$ cat src/rtl/pc_pkg.sv
// Shared definitions for the program-counter stage: next-PC select codes,
// FSM state encoding and the quantum counter width.
// No logic lives here.
package pc_pkg;

    // Width of the preemption quantum counter
    localparam int QW = 16;

    // controle_pi encodings; codes 5-7 fall back to sequential fetch
    localparam logic [2:0] PI_SEQ = 3'd0;
    localparam logic [2:0] PI_IMM = 3'd1;
    localparam logic [2:0] PI_JMP = 3'd2;
    localparam logic [2:0] PI_REG = 3'd3;
    localparam logic [2:0] PI_RET = 3'd4;

    // SO: OS code running, USER: user process under quantum, TROCA: swap cycle
    typedef enum logic [1:0] {
        SO    = 2'd0,
        USER  = 2'd1,
        TROCA = 2'd2
    } estado_t;

endpackage

$ cat src/rtl/prox_pc_mux.sv
// Next-PC selector: picks PC+1 or one of the jump targets, truncated to ADDR_W.
// Latency: purely combinational, zero cycles.
// Backpressure: none; the caller decides whether the result is loaded.
module prox_pc_mux
    import pc_pkg::*;
#(
    parameter int ADDR_W = 10
) (
    input  logic [ADDR_W-1:0] pc_i,
    input  logic [2:0]        sel_i,
    input  logic [15:0]       imm_i,
    input  logic [25:0]       jaddr_i,
    input  logic [31:0]       reg_rs_i,
    input  logic [31:0]       end_ret_i,
    output logic [ADDR_W-1:0] pc_mais1_o,
    output logic [ADDR_W-1:0] nxt_o
);

    // Targets are widened to 32 bits first so truncation works for any ADDR_W <= 32
    logic [31:0] imm_ext;
    logic [31:0] jaddr_ext;

    assign imm_ext    = {16'd0, imm_i};
    assign jaddr_ext  = {6'd0, jaddr_i};
    // Natural modulo-2^ADDR_W wrap from the top address back to 0
    assign pc_mais1_o = pc_i + ADDR_W'(1);

    // Select the next fetch address; unknown codes behave as sequential fetch
    always_comb begin
        nxt_o = pc_mais1_o;
        case (sel_i)
            PI_SEQ:  nxt_o = pc_mais1_o;
            PI_IMM:  nxt_o = imm_ext[ADDR_W-1:0];
            PI_JMP:  nxt_o = jaddr_ext[ADDR_W-1:0];
            PI_REG:  nxt_o = reg_rs_i[ADDR_W-1:0];
            PI_RET:  nxt_o = end_ret_i[ADDR_W-1:0];
            default: nxt_o = pc_mais1_o;
        endcase
    end

endmodule

$ cat src/rtl/unidade_pc.sv
// PC stage with user-process quantum timer: on expiry saves next-PC and jumps to the OS.
// Latency: pc updates on the edge after the selecting instruction; one-cycle TROCA bubble on preemption.
// Backpressure: pausaPC=0 freezes pc and the quantum timer (swap_P ignored in SO while paused).
module unidade_pc
    import pc_pkg::*;
#(
    parameter int          ADDR_W  = 10,
    parameter int unsigned QUANTUM = 64,
    parameter int unsigned SO_BASE = 0
) (
    input  logic              clk,
    input  logic              rst,
    input  logic              pausaPC,
    input  logic [2:0]        controle_pi,
    input  logic              swap_P,
    input  logic [15:0]       imm,
    input  logic [25:0]       jaddr,
    input  logic [31:0]       reg_rs,
    input  logic [31:0]       end_ret,
    output logic [ADDR_W-1:0] pc,
    output logic [ADDR_W-1:0] pc_mais1,
    output logic              swap_SO,
    output logic [ADDR_W-1:0] pc_salvo,
    output logic              modo_user,
    output logic [QW-1:0]     quantum_rest
);

    localparam logic [ADDR_W-1:0] BASE  = ADDR_W'(SO_BASE);
    localparam logic [QW-1:0]     Q_INI = QW'(QUANTUM);

    estado_t           state_q, state_d;
    logic [ADDR_W-1:0] pc_q, pc_d;
    logic [ADDR_W-1:0] salvo_q, salvo_d;
    logic [QW-1:0]     quant_q, quant_d;
    logic              swap_q, swap_d;
    logic [ADDR_W-1:0] nxt;
    logic [ADDR_W-1:0] ret_addr;

    prox_pc_mux #(
        .ADDR_W (ADDR_W)
    ) u_mux (
        .pc_i       (pc_q),
        .sel_i      (controle_pi),
        .imm_i      (imm),
        .jaddr_i    (jaddr),
        .reg_rs_i   (reg_rs),
        .end_ret_i  (end_ret),
        .pc_mais1_o (pc_mais1),
        .nxt_o      (nxt)
    );

    // Resuming a process always jumps to its saved return address, whatever controle_pi says
    assign ret_addr = end_ret[ADDR_W-1:0];

    // FSM, PC and quantum next-state; swap_P beats expiry in USER
    always_comb begin
        state_d = state_q;
        pc_d    = pc_q;
        salvo_d = salvo_q;
        quant_d = quant_q;
        swap_d  = 1'b0;
        case (state_q)
            SO: begin
                if (pausaPC) begin
                    if (swap_P) begin
                        pc_d    = ret_addr;
                        quant_d = Q_INI;
                        state_d = USER;
                    end else begin
                        pc_d = nxt;
                    end
                end
            end
            USER: begin
                if (pausaPC) begin
                    if (swap_P) begin
                        pc_d    = ret_addr;
                        quant_d = Q_INI;
                    end else if (quant_q > QW'(1)) begin
                        pc_d    = nxt;
                        quant_d = quant_q - QW'(1);
                    end else begin
                        // Last instruction of the quantum completes; its real successor is saved
                        salvo_d = nxt;
                        pc_d    = BASE;
                        quant_d = '0;
                        swap_d  = 1'b1;
                        state_d = TROCA;
                    end
                end
            end
            TROCA: begin
                pc_d    = BASE;
                state_d = SO;
            end
            default: begin
                pc_d    = BASE;
                state_d = SO;
            end
        endcase
    end

    // State registers with asynchronous reset into OS mode
    always_ff @(posedge clk or posedge rst) begin
        if (rst) begin
            state_q <= SO;
            pc_q    <= BASE;
            salvo_q <= '0;
            quant_q <= '0;
            swap_q  <= 1'b0;
        end else begin
            state_q <= state_d;
            pc_q    <= pc_d;
            salvo_q <= salvo_d;
            quant_q <= quant_d;
            swap_q  <= swap_d;
        end
    end

    assign pc           = pc_q;
    assign pc_salvo     = salvo_q;
    assign quantum_rest = quant_q;
    assign swap_SO      = swap_q;
    assign modo_user    = (state_q == USER);

endmodule
$ cat config.mk
export PLATFORM = ihp-sg13g2
export DESIGN_NAME = unidade_pc
export DESIGN_NICKNAME = d
export VERILOG_FILES = /design/src/rtl/pc_pkg.sv /design/src/rtl/prox_pc_mux.sv /design/src/rtl/unidade_pc.sv
export SDC_FILE = /design/constraint.sdc
export NUM_CORES = 1
export LEC_CHECK = 0
export BUFFER_PORTS_ARGS = -buffer_cell sg13g2_buf_2
export CAP_MARGIN = 20
export CORE_MARGIN = 17
export CORE_UTILIZATION = 40
export CTS_CLUSTER_DIAMETER = 50
export CTS_CLUSTER_SIZE = 4
export DETAILED_ROUTE_END_ITERATION = 6
export GPL_TIMING_DRIVEN = 0
export PLACE_DENSITY = 0.75
export RECOVER_POWER = 50
export SYNTH_ARGS = -nofsm -noshare
export SYNTH_HDL_FRONTEND = slang
export SYNTH_SLANG_ARGS = --single-unit
$ cat constraint.sdc
create_clock -name clk -period 1.3 [get_ports clk]
set_clock_uncertainty 0.2 [all_clocks]
set_input_delay 0.13 -clock clk [delete_from_list [all_inputs] [get_ports clk]]
set_output_delay 0.13 -clock clk [all_outputs]
set_load 0.1 [all_outputs]
# Word-level counts from Yosys, hierarchy flattened
# Index checks and enable logic that the tools add are counted.
[op_classes]
addsub = 2
order_cmp = 1
n_eq_ne = 10
muxes = 23
bitwise_logic = 2
reduce_logical = 6
[op_table]
columns = ["op", "count"]
rows = [
  ["$mux W16", 5],
  ["$mux W10", 5],
  ["$pmux W10 S4", 1],
  ["$pmux W16 S2", 1],
  ["$pmux W10 S2", 1],
  ["$gt A16 B1 Y1 const B", 1],
  ["$sub A16 B1 Y16 const B", 1],
  ["$add A10 B1 Y10 const B", 1],
  ["$mux W2", 5],
  ["$ne A2 B2 Y1 const B", 5],
  ["$reduce_and A4 Y1", 2],
  ["$eq A3 B2 Y1 const B", 2],
  ["$reduce_and A5 Y1", 1],
  ["$mux W1", 4],
  ["$pmux W2 S2", 1],
  ["$eq A3 B1 Y1 const B", 1],
  ["$eq A3 B3 Y1 const B", 1],
  ["$eq A2 B1 Y1 const B", 1],
  ["$logic_not A2 Y1", 1],
  ["$not A1 Y1", 2],
  ["$reduce_and A2 Y1", 1],
  ["$reduce_bool A2 Y1", 1],
]
[totals]
ff_bits = 39
elab_cells = 49

# Logic depth before layout (Yosys ltp)
[logic_depth]
depth_word = 6
mapped_depth = 7
depth_no_buf = 5

# Hierarchy
# A second synthesis with hierarchy kept.
[unflattened]
cells_unflattened = 287
hier_area_um2 = 4402.7
[by_module_without_submodules]
columns = ["module", "n_inst", "cells_each", "area_per_inst_um2"]
rows = [
  ["unidade_pc", 1, 169, 3211.1],
  ["prox_pc_mux", 1, 118, 1191.6],
]

# Worst setup path before layout
# OpenSTA, ideal clock, no wires.
[synth_timing]
path_kind = "flip-flop to flip-flop"
from = "reg pc_q[0] (netlist: pc[0])"
to = "reg pc_q[8] (netlist: pc[8])"
t_arrival_ns = 2.059
t_required_ns = 0.964
slack_ns = -1.095
stages_incl_launch_ff = 6
n_path_buf = 0
cell_sequence = "dfrbpq_1 -> nand4_1 -> nor3_1 -> xor2_1 -> a221oi_1 -> o21ai_1"
[synth_via]
elab_chain_cells = 6
elab_cells_between_ends = 8
[synth_lines]
columns = ["element", "line_no", "text"]
rows = [
  ["from (decl)", "unidade_pc.sv:32", "logic [ADDR_W-1:0] pc_q, pc_d;"],
  ["from (signal assigned)", "unidade_pc.sv:113", "pc_q <= pc_d;"],
  ["$add A10 B1 Y10 (*)", "prox_pc_mux.sv:26", "assign pc_mais1_o = pc_i + ADDR_W'(1);"],
  ["net pc_mais1[8]", "unidade_pc.sv:21", "output logic [ADDR_W-1:0] pc_mais1,"],
  ["$pmux W10 S4 (*)", "prox_pc_mux.sv:31", "case (sel_i)"],
  ["$mux W10", "unidade_pc.sv:79", "end else if (quant_q > QW'(1)) begin"],
  ["$mux W10", "unidade_pc.sv:76", "if (swap_P) begin"],
  ["$mux W10", "unidade_pc.sv:75", "if (pausaPC) begin"],
  ["$pmux W10 S2 (*)", "unidade_pc.sv:62", "case (state_q)"],
]
# The timed path passes the listed nets; every way through them passes the cells marked *. The select of a mux whose other input is x is not followed.
# A chain may end at the register's enable or synchronous reset.

# Worst setup path after layout
[layout_timing]
from = "reg pc_q[3] (netlist: pc[3])"
to = "out pc_mais1[9]"
[layout_via]
elab_chain_cells = 1
[layout_lines]
columns = ["element", "line_no"]
rows = [
  ["$add A10 B1 Y10", "prox_pc_mux.sv:26"],
  ["to (decl)", "unidade_pc.sv:21"],
]
# Every way passes these cells.

==> results.tsv <==
stage	metric	value	unit
synth	synth_area	4600	um^2
cells_and_area	area_growth	55.1	%
die	ios	161	
setup_path	crit_required	0.97	ns
synth	syn_area_per_cell	14.8	um^2
routing	drt_first_pass_iters	7	
cells_and_area	instances_no_fill	513	
die	start_util	0.423	
pwr	ir_drop	10.0	mV
grt	grt_start_max_net_pins	9	
place	place_ws	-0.351	ns
synth	synth_cell_types	33	
grt	metal2_usage	0.239	
die	n_tap_cell	0	
cts	clk_pin_slew	0.04	ns
hold_path	hp-class	input pin to register	
grt	grt_most_used_layer	Metal2	
timing	max_freq	0.659	GHz
cells_and_area	layout.cells.most_common	buf_2	
cts	cts_made_buffers	9	
routing	vias	3231	
place	port_buffers	93	
place	dpl_cell_area	5770	um^2
hold_path	hold_end	pc[1]$_DFFE_PP0P_	
timing	period_minus_slack	1.52	ns
grt	grt_overflow	0	
timing	setup_tns	-4.90	ns
setup_path	endpoint_kind	output pin	
place	dpl.hpwl	9.99	mm
run	drv_cap	0	
hold_path	hold_depth	4	
cts	cts-htree-levels	3	
synth	post_synth_inst_count	312	
run_status	status	finished, violations left	
cts	cts_tree	built	
routing	routedWlPerCell	29.0	um
cells_and_area	fin_nets	621	
cts	cts_buffer_depth	2	
routing	drc	0	
setup_path	r2r_cells	7	
setup_path	cp.arrival	1.19	ns
setup_path	rr_endpoint	pc_salvo[9]$_DFFE_PP0P_	
die	fp.dieW	141	um
grt	grt_pass1_wl	20.7	mm
routing	ant_nets	0	
setup_path	startpoint_type	register	
cells_and_area	fillCellCount	543	
grt	grtUsageTotal	0.0933	
synth	synth_seq_area_share	0.415	
timing	period_share	1.17	
timing	relSlewSlack	0.896	
timing	drv_fanout	0	
setup_path	rrSetupSlack	-0.21	ns
setup_path	cp_max_fo	4	
synth	ys_warn_count	1	
grt	metal3_usage	0.143	
timing	setup_violations	43	
timing	worst_slew_pin_slew	0.261	ns
cells_and_area	antennaDiodeCount	0	
setup_path	worstSetupPathType	register to output pin	
pwr	cellPowerDensity	876	nW/um^2
routing	viasPerCell	6.30	
place	gp_congestion	0.609	
routing	drtIter0Drc	356	
cells_and_area	drive_gt1_frac	0.398	
synth	synth_seq_cells	39	
timing	drv_slew	0	
synth	syn_nets	425	
place	placed_cells	428	
timing	hold_viol_final	0	
die	die_h	141	um
die	coreArea	10900	um^2
die	die_area	20000	um^2
cts	clock-sinks	39	
cells_and_area	stdcell_area	7140	um^2
grt	use_metal4	0.00279	
cts	cts_root_buffer	buf_4	
timing	worst_slack	-0.218	ns
grt	grt_pass1_vias	3079	
die	row_count	27	
hold_path	hold_start	end_ret[1]	
setup_path	r2r_start	pc[3]$_DFFE_PP0P_	
cts	clock_latency	0.23	ns
routing	wirelength	14.9	mm
pwr	power_leakage	294	nW
cells_and_area	layout_common_cells	94 x buf_2, 71 x buf_1, 30 x o21ai_1	
run_status	violations	setup timing	
grt	antenna_found_initial	0	
timing	rsz0062_at_grt	true	
==> metrics by stage <==
stage / hold WS [ns] / util / power [mW]
after global routing: 0.0187 / 0.657 / 6.49
after floorplan: 0.0238 / - / 4.33
after CTS: 0.00195 / 0.623 / 5.90
after detailed placement: 0.0744 / 0.531 / 4.94
after global placement: 0.0748 / 0.515 / 4.87
final: 0.0151 / 0.657 / 6.26
==> final cells by class <==
type | count | area (um^2) | share of cell area
Clock buffer | 15 | 174 | 0.0244
Buffer | 14 | 201 | 0.0282
Inverter | 20 | 111 | 0.0155
Clock inverter | 1 | 5.44 | 0.000762
Multi-Input combinational cell | 237 | 2650 | 0.371
Timing Repair Buffer | 187 | 2040 | 0.286
Sequential cell | 39 | 1960 | 0.274
==> registers in the layout (all words and copies together), names as in the netlist <==
signal / count
state_q: 2
pc: 10
swap_SO: 1
quantum_rest: 16
pc_salvo: 10
==> worst max-delay path: stages (launching register included) <==
cell	delay, ns
dfrbpq_2	0.21
nand4_1	0.16
buf_2	0.14
nor3_2	0.08
xor2_1	0.21
buf_8	0.16
==> logic make-up (layout without fill, tap and decap cells) <==
family | Yosys count | count (layout) | synth area share
buffers and inverters | 36 | 237 | 0.0563
multiplexers | 9 | 9 | 0.0355
flip-flops | 39 | 39 | 0.415
AO/OA/AOI/OAI | 84 | 84 | 0.189
XOR/XNOR | 9 | 9 | 0.0284
AND/OR/NAND/NOR | 135 | 135 | 0.275
==> Yosys cell counts, drive strengths merged <==
library cell	instances	area [um^2]
and4	3	43.5
and3	5	63.5
nand3b	8	102
nand4	4	43.5
or2	3	27.2
xnor2	6	87.1
or4	1	14.5
a221oi	10	145
and2	10	90.7
inv	20	111
a21o	12	152
nor3	18	163
a21oi	25	227
nand2	20	149
or3	2	25.4
xor2	3	43.5
nor2b	8	76.2
nand3	17	154
o21ai	30	272
mux2	9	163
buf	16	149
nand2b	6	54.4
dfrbpq	39	1910
nor2	24	174
nor4	6	87.1
a22oi	7	75.9
==> worst max path at each step <==
stage                                 from                      end  slack, ns  depth (start not counted)
3_3_place_gp                           rst  pc_salvo[0]$_DFFE_PP0P_      -0.26                          2
2_1_floorplan            pc[0]$_DFFE_PP0P_        pc[9]$_DFFE_PP0P_      -0.85                          5
5_1_grt                  pc[1]$_DFFE_PP0P_              pc_mais1[7]      -0.31                          6
6_report                 pc[3]$_DFFE_PP0P_              pc_mais1[9]      -0.22                          5
4_1_cts                  pc[0]$_DFFE_PP0P_              pc_mais1[8]      -0.20                          6
3_5_place_dp   quantum_rest[4]$_DFFE_PP0P_  pc_salvo[3]$_DFFE_PP0P_      -0.35                          8
==> where the power goes <==
group	internal [mW]	switching, mW	total, mW
logic	1.12	2.27	3.40
clock network	0.308	0.294	0.602
registers	2.07	0.188	2.26
total	3.50	2.76	6.26
==> what timing repair did <==
item | in CTS | in global routing
hold buffers | 11 | 0
pin swaps | 29 | 51
endpoints found under the hold margin | 15 | 0
endpoints found under the setup margin | 46 | 47
gates resized for setup | 70 | 25
setup buffers | 37 | 36
==> metal layers <==
metal   wire length [um]  up-vias
Metal5                22        -
Metal4              1150        4
Metal3              6280      196
Metal2              7440     1487
Metal1                 -     1544
No activity file was read; power rests on OpenSTA's default activity.
